===== src/rtl/ram_port_arbiter.sv =====
// Two-requester round-robin arbiter/sequencer for a single-port synchronous RAM with 1-cycle read.
// Optional out-of-range address trapping is enabled by defining ARB_ADDR_CHECK_EN.
module ram_port_arbiter #(
    parameter int ADDR_W = 6,
    parameter int DATA_W = 8,
    parameter int DEPTH  = 6
) (
    input  logic              clk,
    input  logic              rst,
    input  logic              a_req,
    input  logic              a_rw,
    input  logic [ADDR_W-1:0] a_addr,
    input  logic [DATA_W-1:0] a_wdata,
    output logic              a_ack,
    output logic [DATA_W-1:0] a_rdata,
    output logic              a_err,
    input  logic              b_req,
    input  logic              b_rw,
    input  logic [ADDR_W-1:0] b_addr,
    input  logic [DATA_W-1:0] b_wdata,
    output logic              b_ack,
    output logic [DATA_W-1:0] b_rdata,
    output logic              b_err,
    output logic              ram_cs,
    output logic              ram_rw,
    output logic [ADDR_W-1:0] ram_addr,
    output logic [DATA_W-1:0] ram_wdata,
    input  logic [DATA_W-1:0] ram_rdata
);

    typedef enum logic [1:0] {
        IDLE  = 2'd0,
        ISSUE = 2'd1,
        RWAIT = 2'd2,
        DONE  = 2'd3
    } state_t;

    localparam logic GRANT_A = 1'b0;
    localparam logic GRANT_B = 1'b1;

`ifdef ARB_ADDR_CHECK_EN
    localparam logic [ADDR_W:0] DEPTH_C = (ADDR_W + 1)'(DEPTH);
`endif

    if (DEPTH < 1 || DEPTH > (1 << ADDR_W)) begin : g_depth_bad
        $error("ram_port_arbiter: DEPTH does not fit the address space");
    end

    state_t              state_q, state_d;
    logic                winner_q, winner_d;
    logic                last_grant_q, last_grant_d;
    logic                ram_cs_q, ram_cs_d;
    logic                ram_rw_q, ram_rw_d;
    logic [ADDR_W-1:0]   ram_addr_q, ram_addr_d;
    logic [DATA_W-1:0]   ram_wdata_q, ram_wdata_d;
    logic                a_ack_q, a_ack_d;
    logic                b_ack_q, b_ack_d;
    logic                a_err_q, a_err_d;
    logic                b_err_q, b_err_d;
    logic [DATA_W-1:0]   a_rdata_q, a_rdata_d;
    logic [DATA_W-1:0]   b_rdata_q, b_rdata_d;

    logic                any_req_s;
    logic                sel_b_s;
    logic                win_rw_s;
    logic [ADDR_W-1:0]   win_addr_s;
    logic [DATA_W-1:0]   win_wdata_s;
    logic                bad_addr_s;

    // Round-robin pick of the winner and mux of its request fields
    always_comb begin
        any_req_s = a_req | b_req;
        if (a_req && b_req) begin
            sel_b_s = ~last_grant_q;
        end else if (b_req) begin
            sel_b_s = GRANT_B;
        end else begin
            sel_b_s = GRANT_A;
        end
        if (sel_b_s) begin
            win_rw_s    = b_rw;
            win_addr_s  = b_addr;
            win_wdata_s = b_wdata;
        end else begin
            win_rw_s    = a_rw;
            win_addr_s  = a_addr;
            win_wdata_s = a_wdata;
        end
        bad_addr_s = 1'b0;
`ifdef ARB_ADDR_CHECK_EN
        if ({1'b0, win_addr_s} >= DEPTH_C) begin
            bad_addr_s = 1'b1;
        end else begin
            bad_addr_s = 1'b0;
        end
`endif
    end

    // Sequencer next-state and registered-output values
    always_comb begin
        state_d      = state_q;
        winner_d     = winner_q;
        last_grant_d = last_grant_q;
        ram_cs_d     = 1'b0;
        ram_rw_d     = 1'b0;
        ram_addr_d   = ram_addr_q;
        ram_wdata_d  = ram_wdata_q;
        a_ack_d      = 1'b0;
        b_ack_d      = 1'b0;
        a_err_d      = 1'b0;
        b_err_d      = 1'b0;
        a_rdata_d    = a_rdata_q;
        b_rdata_d    = b_rdata_q;

        case (state_q)
            IDLE: begin
                if (any_req_s) begin
                    winner_d     = sel_b_s;
                    last_grant_d = sel_b_s;
                    if (bad_addr_s) begin
                        // Trapped access: complete immediately without touching the RAM
                        state_d = DONE;
                        if (sel_b_s) begin
                            b_ack_d = 1'b1;
                            b_err_d = 1'b1;
                            if (!win_rw_s) begin
                                b_rdata_d = {DATA_W{1'b0}};
                            end else begin
                                b_rdata_d = b_rdata_q;
                            end
                        end else begin
                            a_ack_d = 1'b1;
                            a_err_d = 1'b1;
                            if (!win_rw_s) begin
                                a_rdata_d = {DATA_W{1'b0}};
                            end else begin
                                a_rdata_d = a_rdata_q;
                            end
                        end
                    end else begin
                        state_d     = ISSUE;
                        ram_cs_d    = 1'b1;
                        ram_rw_d    = win_rw_s;
                        ram_addr_d  = win_addr_s;
                        ram_wdata_d = win_wdata_s;
                    end
                end else begin
                    state_d = IDLE;
                end
            end
            ISSUE: begin
                if (ram_rw_q) begin
                    state_d = DONE;
                    if (winner_q) begin
                        b_ack_d = 1'b1;
                    end else begin
                        a_ack_d = 1'b1;
                    end
                end else begin
                    state_d = RWAIT;
                end
            end
            RWAIT: begin
                state_d = DONE;
                if (winner_q) begin
                    b_ack_d   = 1'b1;
                    b_rdata_d = ram_rdata;
                end else begin
                    a_ack_d   = 1'b1;
                    a_rdata_d = ram_rdata;
                end
            end
            DONE: begin
                state_d = IDLE;
            end
            default: begin
                state_d = IDLE;
            end
        endcase
    end

    // State and output registers; last_grant resets to B so A wins the first tie
    always_ff @(posedge clk) begin
        if (rst) begin
            state_q      <= IDLE;
            winner_q     <= GRANT_A;
            last_grant_q <= GRANT_B;
            ram_cs_q     <= 1'b0;
            ram_rw_q     <= 1'b0;
            ram_addr_q   <= {ADDR_W{1'b0}};
            ram_wdata_q  <= {DATA_W{1'b0}};
            a_ack_q      <= 1'b0;
            b_ack_q      <= 1'b0;
            a_err_q      <= 1'b0;
            b_err_q      <= 1'b0;
            a_rdata_q    <= {DATA_W{1'b0}};
            b_rdata_q    <= {DATA_W{1'b0}};
        end else begin
            state_q      <= state_d;
            winner_q     <= winner_d;
            last_grant_q <= last_grant_d;
            ram_cs_q     <= ram_cs_d;
            ram_rw_q     <= ram_rw_d;
            ram_addr_q   <= ram_addr_d;
            ram_wdata_q  <= ram_wdata_d;
            a_ack_q      <= a_ack_d;
            b_ack_q      <= b_ack_d;
            a_err_q      <= a_err_d;
            b_err_q      <= b_err_d;
            a_rdata_q    <= a_rdata_d;
            b_rdata_q    <= b_rdata_d;
        end
    end

    assign ram_cs    = ram_cs_q;
    assign ram_rw    = ram_rw_q;
    assign ram_addr  = ram_addr_q;
    assign ram_wdata = ram_wdata_q;
    assign a_ack     = a_ack_q;
    assign b_ack     = b_ack_q;
    assign a_err     = a_err_q;
    assign b_err     = b_err_q;
    assign a_rdata   = a_rdata_q;
    assign b_rdata   = b_rdata_q;

endmodule


===== config.mk =====
export PLATFORM = ihp-sg13g2
export DESIGN_NAME = ram_port_arbiter
export DESIGN_NICKNAME = d
export VERILOG_FILES = /design/src/rtl/ram_port_arbiter.sv
export SDC_FILE = /design/constraint.sdc
export NUM_CORES = 1
export LEC_CHECK = 0
export ABC_AREA = 1
export BUFFER_PORTS_ARGS = -buffer_cell sg13g2_buf_4
export CAP_MARGIN = 20
export CORE_MARGIN = 20
export CORE_UTILIZATION = 30
export CTS_CLUSTER_DIAMETER = 40
export DETAILED_ROUTE_END_ITERATION = 12
export SETUP_SLACK_MARGIN = 0.2
export SYNTH_ARGS = -nofsm -noshare
export SYNTH_HDL_FRONTEND = slang
export SYNTH_SLANG_ARGS = --single-unit

===== constraint.sdc =====
create_clock -name clk -period 1.2 [get_ports clk]
set_clock_uncertainty 0.2 [all_clocks]
set_input_delay 0.06 -clock clk [delete_from_list [all_inputs] [get_ports clk]]
set_output_delay 0.06 -clock clk [all_outputs]
set_load 0.02 [all_outputs]

==> After elaboration in Yosys (flattened, before gate mapping) <==
Cells that the tools add are included.
{ "totals": {"regBits": 38, "latchBits": 0, "ram_bits": 0, "romBits": 0, "word_cells": 41, "mem_count": 0} }
{ "classes": {"n_addsub": 0, "mul": 0, "n_div": 0, "order_cmp": 0, "eq_ne": 3, "shifts": 0, "n_mux": 15, "n_bitwise": 5, "reduce_logical": 7} }
{ "ops": {"columns": ["cell", "n"], "rows": [
  ["two-way mux 1 bit", 10],
  ["two-way mux 8 bit", 1],
  ["case mux 2 bit (4 select lines)", 1],
  ["two-way mux 6 bit", 1],
  ["AND reduction 2 bit", 3],
  ["== test 2 bit, second input constant", 2],
  ["NOT 1 bit", 4],
  ["case mux 1 bit (2 select lines)", 2],
  ["OR reduction 3 bit", 1],
  ["== test 2 x 1 -> 1 bit, second input constant", 1],
  ["logical NOT 2 bit", 1],
  ["OR reduction 2 bit", 1],
  ["logical AND 1 bit", 1],
  ["bitwise OR 1 bit", 1]
]} }

==> Depth between registers and ports, before layout <==
Gate-level depths: netlist of the first run.
{ "logic_depth": {"ltp_word": 3, "depth_mapped": 7, "mapped_depth_nobuf": 6} }

==> Least setup slack after synthesis of the first run <==
No wires, ideal clock.
{ "synth_path": {"kind": "register -> register", "start": "register state_q[1]", "end": "register ram_addr_q[4] (netlist: ram_addr[4])", "t_arrival_ps": 646, "required_time_ps": 882, "slack_ps": 237, "path_stages_with_launch": 8, "n_path_buf": 1, "cell_sequence": "dfrbpq_1 -> nor2_2 -> inv_2 -> nor2_2 -> buf_8 -> nand2_2 -> nor2b_2 -> nor2_1"} }
{ "synth_between": {"elab_chain_cells": 2} }
{ "synth_lines": {"columns": ["item", "line", "source"], "rows": [
  ["from (decl)", "49", "state_t state_q, state_d;"],
  ["from (signal assigned)", "199", "state_q <= state_d;"],
  ["logical NOT 2 bit", "115", "case (state_q)"],
  ["AND reduction 2 bit (no source line)", null, null],
  ["to (signal assigned)", "190", "ram_addr_q <= {ADDR_W{1'b0}};"],
  ["to (signal assigned)", "204", "ram_addr_q <= ram_addr_d;"],
  ["to (decl)", "54", "logic [ADDR_W-1:0] ram_addr_q, ram_addr_d;"]
]} }
Every way passes these cells.
A chain may end at the register's enable or synchronous reset.

==> Worst setup path in the final report of the first run <==
{ "layout_path": {"start": "register state_q[0]", "end": "register ram_wdata_q[4] (netlist: ram_wdata[4])"} }
{ "layout_between": {"elab_chain_cells": 2} }
{ "layout_lines": {"columns": ["item", "line", "source"], "rows": [
  ["logical NOT 2 bit", "115", null],
  ["AND reduction 2 bit (no source line)", null, null],
  ["to (signal assigned)", "191", "ram_wdata_q <= {DATA_W{1'b0}};"],
  ["to (signal assigned)", "205", "ram_wdata_q <= ram_wdata_d;"],
  ["to (decl)", "55", "logic [DATA_W-1:0] ram_wdata_q, ram_wdata_d;"]
]} }
Every way passes these cells.

==> results of run 1 <==
==> sequential cells by signal, indices dropped and copies added, names as in the netlist <==
signal / flops
b_ack: 1
ram_rw: 1
a_rdata: 8
b_rdata: 8
state_q: 2
ram_wdata: 8
last_grant_q: 1
a_ack: 1
ram_cs: 1
ram_addr: 6
winner_q: 1
==> per-stage QoR <==
step | instances | util [%] | worst slack, ps | power [uW]
final | 424 | 51.40 | 186.8 | 3491
after global routing | 424 | 51.40 | 141.4 | 3656
after CTS | 420 | 50.06 | 187.0 | 3454
after detailed placement | 364 | 42.72 | 123.9 | 2770
after global placement | 364 | 42.72 | 149.2 | 2759
after floorplan | 284 | - | 236.5 | 2460
==> routing by layer <==
layer	global-route usage, %	routed length [um]
Metal5	0	0
Metal2	13.15	4758
Metal4	0	110
Metal3	9.037	3957
==> final cells by class <==
class / count / area, um2 / area share [%]
clock buffer: 9 / 130.6 / 2.184
clock inverter: 2 / 10.89 / 0.1820
inverter: 23 / 147.0 / 2.458
multi-input combinational: 171 / 1501 / 25.09
sequential: 38 / 1867 / 31.22
tie: 40 / 290.3 / 4.854
timing repair buffer: 141 / 2034 / 34.01
==> tightest hold or removal path: stages <==
cell and delay [ps]:
buf_4 70, nand2_2 80, inv_1 60, nand2_1 50, a21oi_2 50
==> cells in the final DEF (no fill, tap or decap) <==
cell type      Yosys  routed
buf_2              2       8
o21ai_1           17      17
inv_2              2       2
inv_1             19      21
nor2_2            12      12
buf_1              5      12
inv_4              2       1
nand2b_1           1       1
a21oi_2            1       3
nand2_2           13      21
buf_4              1      85
inv_8              0       1
tiehi              1      38
dfrbpq_2           0       3
nor2b_1            5       5
buf_8              4       5
dlygate4sd3_1      0      40
tielo              1       2
dfrbpq_1          38      35
nor2_1            41      41
nand2_1           55      47
nand3_1           15      15
nor2b_2            9       9
==> worst paths after layout <==
check | end | slack [ps] | depth (start not counted)
worst max-delay path | ram_wdata[4] | 190 | 7
worst max register to register | ram_wdata[4] | 190 | 7
worst min-delay path | ram_rw | -30 | 5
worst min register to register | a_ack | 90 | 1
==> power by group through the flow <==
stage	clock (uW)	sequential [uW]	combinational [uW]
after floorplan	0	2060	397
after global placement	0	2000	759
after detailed placement	0	2000	768
after CTS	606	1980	867
after global routing	648	1990	1020
final	577	1980	933
==> what timing repair did <==
item                                    in CTS  in global routing
setup buffers                                5                  4
pin swaps                                    3                 18
hold endpoints to repair                    37                  1
endpoints found under the setup margin      26                 33
gates resized for setup                      3                 28
==> cells by family (layout without fill, tap and decap cells) <==
family / Yosys count / count (layout)
flip-flops: 38 / 38
other: 2 / 40
AO/OA/AOI/OAI: 20 / 20
buffers and inverters: 35 / 175
AND/OR/NAND/NOR: 151 / 151
==> flow_metrics.tcl, run 1 <==
set metrics [dict create \
    slew_headroom_pct 93.03 \
    avgSynthCellArea_um2 14.80 \
    cts_buffers 9 \
    crit_family "simple AND/OR/NAND/NOR gates" \
    swShare_pct 23.07 \
    drc_errors 0 \
    grt_pass1_vias 2149 \
    worst_slew_pin_slew_ps 174.7 \
    slew_violations 0 \
    r2r-start "state_q[0]" \
    drive_gt1_share_pct 35.38 \
    die_h_um 150.1 \
    firstDrtPassIters 4 \
    yosys_warnings 1 \
    fanout_violations 0 \
    failed_checks "negative hold slack" \
    tns_ps 0 \
    ir_drop_v 0.007444 \
    rsz0062_at_grt "yes" \
    timing.hold.ws_ps -29.35 \
    yosys-top-cells-area "dfrbpq_1 (51%), nand2_1 (11%), nor2_1 (8.2%)" \
    synth_commonest_cells "nand2_1 (55), nor2_1 (41), dfrbpq_1 (38)" \
    worstPathMaxFanout 8 \
    grt_overflow 0 \
    muxShareOfSynthArea_pct 0 \
    yosys.area_share.simple_pct 35.00 \
    track_usage_pct 5.432 \
    clock.fmax_mhz 986.9 \
    drtAntennaViolNets 0 \
    crit_path_end_kind "register" \
    taps 0 \
    viasPerCell 4.637 \
    setup_viol 0 \
    vias 1966 \
    min_path_type "primary input to register" \
    postLayoutCellArea_mm2 0.005980 \
    netlist_instances 246 \
    fillers 671 \
    die_x_um 150.1 \
    path_clk_slew_ps 40 \
    synth_compound_gate_area_share_pct 5.135 \
    area_growth_pct 64.31 \
    critPathSlowestCell "dfrbpq_2" \
    combinationalPowerShare_pct 26.7 \
    cts_hold_buf 40 \
    dieArea_mm2 0.02254 \
    worst_ep_required_time_ps 1110 \
    synth_comb_area_leader "simple AND/OR/NAND/NOR gates" \
    dp_hpwl_um 6633 \
    antenna_found_initial 0 \
    clkPwrFrac_pct 16.5 \
    place.gp.congestion 0.5333 \
    path_buf_inv 2 \
    p_switching_uw 805.4 \
    hold_viol 1 \
    grt_max_degree 9 \
    p_per_area_mw_per_mm2 583.7 \
    critical_path_class "register to register" \
    cp_common_cell "nor2_2" \
    port_buffers 75 \
    crit_arrival_ps 920 \
    cpPeakStageDelay_ps 200 \
    wire_per_inst_um 20.82 \
    clockBufferDepth 2 \
    ys.flop_type "dfrbpq_1" \
    start_kind "register" \
    grt_pass1_wl_um 13420 \
    boundaryPins 78 \
    clock_latency_ps 220 \
    seq_area_frac_synth_pct 51.15 \
    synth_most_common_cell "nand2_1" \
    critPathLaunch "state_q[0]" \
    drt_iter0_drc 80 \
    status "finished, violations left" \
    row_count 28 \
    synth-seq-cells 38 \
    num_antenna_cells 0 \
    yosys.area.top_type "dfrbpq_1" \
    synth_top_cell_area_share_pct 51.15 \
    syn_area_mm2 0.003640 \
    cts_tree "built" \
    place_area_mm2 0.004970 \
    ys_types 21 \
    nets 466 \
    min_period_over_period_pct 84.44 \
    period_needed_ps 1013 \
    drt_wl_total_um 8826 \
    clock-root-buffer "buf_4" \
    power.internal_uw 2685 \
    start_util_pct 31.29 \
    core_area_mm2 0.01163 \
    yosys.area_share.xor_xnor_pct 0 \
    path_cells "nor2_2 -> inv_2 -> nor2_2 -> buf_8 -> nand2_1 -> nor2b_1 -> nor2_1" \
    clock_sink_count 38 \
    min_from "b_req" \
    htreeDepth 3 \
    p_leak_uw 0.4021 \
    cap_violations 0 \
    p_seq_share_pct 56.8 \
]
No activity file was read; power rests on OpenSTA's default activity.
==> run 2: changes to the inputs <==
==> constraint.sdc (replaced) <==
create_clock -name clk -period 0.99 [get_ports clk]
set_clock_uncertainty 0.2 [all_clocks]
set_input_delay 0.0495 -clock clk [delete_from_list [all_inputs] [get_ports clk]]
set_output_delay 0.0495 -clock clk [all_outputs]
set_load 0.02 [all_outputs]
==> run 2 against run 1 <==
Compared with the run above: the flow finishes with violations (negative hold slack, negative setup slack); design area increased by 7.6%; count of clock-buffer cells in the layout increased by 5; clock power increased by 32%; non-clock buffer count increased by 8; register-to-register slack got worse by 240 ps; global-route usage increased by 0.086 points; sequential cell count unchanged; routed wire length increased by 2.0%; die area unchanged; critical path depth decreased by 1.
==> flow_metrics.tcl, run 2 (synthesis results as in run 1) <==
set metrics [dict create \
    status "finished, violations left" \
    failed_checks "negative hold slack, negative setup slack" \
    setup_viol 10 \
    wire_per_inst_um 20.61 \
    postLayoutCellArea_mm2 0.006437 \
    hold_viol 21 \
    stdcell_count 437 \
    p_leak_uw 0.3860 \
    p_seq_share_pct 53.8 \
    antenna_found_initial 0 \
    clock_sink_count 38 \
    regArea_mm2 0.001923 \
    taps 0 \
    r2r_end "a_rdata[2]" \
    slew_headroom_pct 91.78 \
    endpoint "a_rdata[2]" \
    fanout_violations 0 \
    crit_family "simple AND/OR/NAND/NOR gates" \
    worst_ep_required_time_ps 890 \
    p_switching_uw 1059 \
    row_count 28 \
    worstPathMaxFanout 4 \
    critical_path_class "register to register" \
    timing.hold.ws_ps -239.0 \
    r2r-start "state_q[0]" \
    cap_violations 0 \
    final_common_cell "buf_4" \
    path_clk_slew_ps 40 \
    place_ws_ps -12.83 \
    clock_latency_ps 220 \
    drt_wl_total_um 9005 \
    clock.fmax_mhz 954.0 \
    nets 474 \
    combinationalPowerShare_pct 29.6 \
    min_path_type "primary input to register" \
    grt_max_degree 9 \
    ir_drop_v 0.006352 \
    final_cell_mix "buf_4 (56), nand2_2 (41), tiehi (38)" \
    reg2reg_slack_ps -60 \
    core_area_mm2 0.01163 \
    drtAntennaViolNets 0 \
    grt_pass1_wl_um 13560 \
    area_growth_pct 76.87 \
    place_area_mm2 0.005140 \
    path_buf_inv 2 \
    cpPeakStageDelay_ps 200 \
    wl_metal2_um 5158 \
    drt_iter0_drc 51 \
    num_antenna_cells 0 \
    start_kind "register" \
    critPathSlowestCell "dfrbpq_2" \
    dp_hpwl_um 6842 \
    cts_buffers 9 \
    slew_violations 0 \
    die_h_um 150.1 \
    drive_gt1_share_pct 49.43 \
    critPathLaunch "state_q[0]" \
    vias 1925 \
    viasPerCell 4.405 \
    die_x_um 150.1 \
    dr_wl_metal3_um 3691 \
    power.internal_uw 3524 \
    rsz0062_at_grt "yes" \
    clock-root-buffer "buf_4" \
    period_needed_ps 1048 \
    min_period_over_period_pct 105.9 \
    clockBufferDepth 2 \
    dp_cells 369 \
    firstDrtPassIters 4 \
    setup_slack_ps -58.16 \
    wl_metal4_um 155 \
    worst_slew_pin_slew_ps 206.0 \
    path_cells "inv_2 -> nand2_2 -> nor2_2 -> buf_2 -> o21ai_1 -> nor2_1" \
    clkPwrFrac_pct 16.6 \
    boundaryPins 78 \
    cts_hold_buf 29 \
    cts_tree "built" \
    crit_arrival_ps 950 \
    htreeDepth 3 \
    start_util_pct 31.29 \
    place.gp.congestion 0.5091 \
    grt_pass1_vias 2111 \
    min_path_cells 2 \
    fillers 653 \
    track_usage_pct 5.518 \
    grt_overflow 0 \
    dieArea_mm2 0.02254 \
    power_uw 4584 \
    swShare_pct 23.11 \
    crit_path_end_kind "register" \
    path_depth 6 \
    drc_errors 0 \
    port_buffers 75 \
    reg2reg_depth 6 \
    multi_input_area_mm2 0.001618 \
    p_per_area_mw_per_mm2 712.1 \
]
## run 2: cell count changes in the layout (fill, tap and decap cells not counted), sizes merged
cell | previous run | this run
dlygate4sd3 | 40 | 29
buf | 110 | 134
## run 2: routing by layer
layer   up-vias  share of wire (%)  global-route usage [%]
Metal5        -                  0                       0
Metal4        0                1.7                       0
Metal3       20                 41                   8.275
Metal2      787                 57                   14.54
Metal1     1118                  -                       -
## run 2: metrics by stage
| step | util (%) | setup TNS [ps] |
|---|---|---|
| floorplan | - | 0 |
| global placement | 44.18 | 0 |
| detailed placement | 44.18 | -18.95 |
| CTS | 52.23 | -24.37 |
| global route | 55.33 | -1633 |
| finish | 55.33 | -256.9 |
## run 2: how the worst min path moves through the flow
stage,slack [ps],to,start
final,-240,winner_q,rst
after global routing,-250,winner_q,rst
after CTS,-250,winner_q,rst
after detailed placement,-10,winner_q,rst
after global placement,-10,winner_q,rst
after floorplan,-100,winner_q,rst
## run 2: power by group through the flow
stage          logic [uW]  clock network [uW]  registers [uW]
3_3_place_gp          988                   0            2430
4_1_cts              1210                 791            2430
3_5_place_dp         1000                   0            2430
6_report             1360                 761            2470
2_1_floorplan         490                   0            2510
5_1_grt              1480                 853            2480
## run 2: timing repair
item	4_1_cts	5_1_grt
setup endpoints to repair	63	69
pin swaps	8	17
setup buffers	14	9
gates resized for setup	45	55
endpoints found under the hold margin	36	19
## run 2: final cells by class
class                   count  area share [%]
clock buffers              14           2.593
repair buffers            149           35.51
flip-flops and latches     38           29.88
tie cells                  40           4.510
clock inverters             2          0.1691
inverters                  23           2.198
multi-input cells         171           25.14
==> run 3: changes to the inputs <==
==> constraint.sdc (replaced) <==
create_clock -name clk -period 0.99 [get_ports clk]
set_clock_uncertainty 0.2 [all_clocks]
set_input_delay 0.198 -clock clk [delete_from_list [all_inputs] [get_ports clk]]
set_output_delay 0.198 -clock clk [all_outputs]
set_load 0.02 [all_outputs]
==> run 3 against run 2 <==
Compared with the run above: the run still ends with negative hold slack, negative setup slack unresolved; first-iteration DRC count increased by 27%; sequential share of layout area increased by 1.5 points; register-to-register slack about the same; via count decreased by 1.5%; core utilization decreased by 2.7 points; hold slack improved by 150 ps; power decreased by 0.39%; sequential cell count unchanged; combinational power decreased by 3%; clock power increased by 2.6%; cell count decreased by 3.0%; die area unchanged; critical endpoint is now ram_wdata[2].
==> flow_metrics.tcl, run 3 (synthesis results as in run 1) <==
set metrics [dict create \
    status "finished, violations left" \
    failed_checks "negative hold slack, negative setup slack" \
    fillers 692 \
    p_per_area_mw_per_mm2 745.2 \
    hold_viol 20 \
    timing.hold.ws_ps -91.04 \
    crit_family "simple AND/OR/NAND/NOR gates" \
    antenna_found_initial 0 \
    dieArea_mm2 0.02254 \
    nets 461 \
    cts_buffers 9 \
    crit_arrival_ps 960 \
    tns_ps -415.4 \
    ir_drop_v 0.007581 \
    drtAntennaViolNets 0 \
    drc_errors 0 \
    place.gp.congestion 0.5321 \
    clock_sink_count 38 \
    place_ws_ps -103.5 \
    viasPerCell 4.474 \
    cp_common_cell "nor2_2" \
    slew_violations 0 \
    swShare_pct 23.48 \
    path_cells "nor2_2 -> inv_2 -> nor2_2 -> buf_2 -> nand2_2 -> nor2b_1 -> nor2_1" \
    dp_hpwl_um 6903 \
    power.internal_uw 3494 \
    slew_headroom_pct 92.34 \
    worstPathMaxFanout 5 \
    firstDrtPassIters 4 \
    port_buffers 75 \
    drive_gt1_share_pct 49.53 \
    p_switching_uw 1072 \
    p_leak_uw 0.3945 \
    rsz0062_at_grt "yes" \
    grt_max_degree 9 \
    worst_slew_pin_slew_ps 192.1 \
    drt_wl_total_um 9097 \
    wire_per_inst_um 21.46 \
    core_area_mm2 0.01163 \
    cpPeakStageDelay_ps 190 \
    clkPwrFrac_pct 17.1 \
    p_seq_share_pct 54.0 \
    taps 0 \
    drt_iter0_drc 65 \
    setup_slack_ps -53.58 \
    area_growth_pct 68.35 \
    path_clk_slew_ps 50 \
    clock.fmax_mhz 958.2 \
    period_needed_ps 1044 \
    final_cell_mix "buf_4 (53), buf_1 (49), buf_8 (41)" \
    min_period_over_period_pct 105.4 \
    critical_path_class "register to register" \
    num_antenna_cells 0 \
    row_count 28 \
    worst_ep_required_time_ps 910 \
    start_util_pct 31.29 \
    final_common_cell "buf_4" \
    path_buf_inv 2 \
    htreeDepth 3 \
    cts_tree "built" \
    grt_pass1_wl_um 13390 \
    clock-root-buffer "buf_4" \
    start_kind "register" \
    setup_viol 27 \
    min_path_type "primary input to register" \
    fanout_violations 0 \
    clock_latency_ps 230 \
    grt_overflow 0 \
    regArea_mm2 0.001925 \
    track_usage_pct 5.522 \
    clockBufferDepth 2 \
    combinationalPowerShare_pct 28.9 \
    cap_violations 0 \
    boundaryPins 78 \
    die_h_um 150.1 \
    die_x_um 150.1 \
    critPathSlowestCell "dfrbpq_2" \
    crit_path_end_kind "register" \
    grt_pass1_vias 2075 \
    vias 1897 \
    multi_input_area_mm2 0.001591 \
]
[run 3: area by class of cell]
type	count	area share [%]
clock buffers	14	2.724
clock inverters	2	0.1777
inverters	23	2.517
multi-input cells	171	25.97
flip-flops and latches	38	31.42
tie cells	40	4.738
repair buffers	136	32.45
[run 3: path summary, 6_finish.rpt]
path	from	to	slack [ps]	cells after the start
setup / recovery	state_q[1]	ram_wdata[2]	-50	7
hold reg to reg	winner_q	b_ack	130	2
setup reg to reg	state_q[1]	ram_wdata[2]	-50	7
hold / removal	rst	winner_q	-90	2
[run 3: repair_timing]
action | 4_1_cts | 5_1_grt
hold endpoints to repair | 28 | 25
gates cloned | 0 | 0
resized for setup | 71 | 20
setup buffers | 26 | 8
setup endpoints to repair | 72 | 72
pin swaps | 23 | 9
[run 3: worst reg2reg max path, stage by stage (launching register included)]
cell	delay, ps
dfrbpq_2	190
nor2_2	80
inv_2	40
nor2_2	120
buf_2	130
nand2_2	40
nor2b_1	70
nor2_1	50
[run 3: power by group through the flow]
| stage | Sequential [uW] | Clock (uW) | Combinational (uW) |
|---|---|---|---|
| 6_report | 2460 | 781 | 1320 |
| 5_1_grt | 2470 | 874 | 1430 |
| 4_1_cts | 2460 | 814 | 1260 |
| 3_5_place_dp | 2430 | 0 | 1040 |
| 3_3_place_gp | 2420 | 0 | 1020 |
| 2_1_floorplan | 2500 | 0 | 534 |
[run 3: stage by stage]
step	util (%)	cells	total power (uW)	area (um2)
global placement	45.06	374	3449	5242
global route	52.67	424	4777	6127
detailed placement	45.06	374	3468	5242
floorplan	-	284	3037	4033
finish	52.67	424	4566	6127
CTS	51.54	416	4535	5997
[run 3: per-layer routing]
metal   routed length, um  GRT usage [%]  part of all wire (%)
Metal5                  0              0                     0
Metal4                 66              0                  0.73
Metal3               4197          9.101                    46
Metal2               4833          13.48                    53
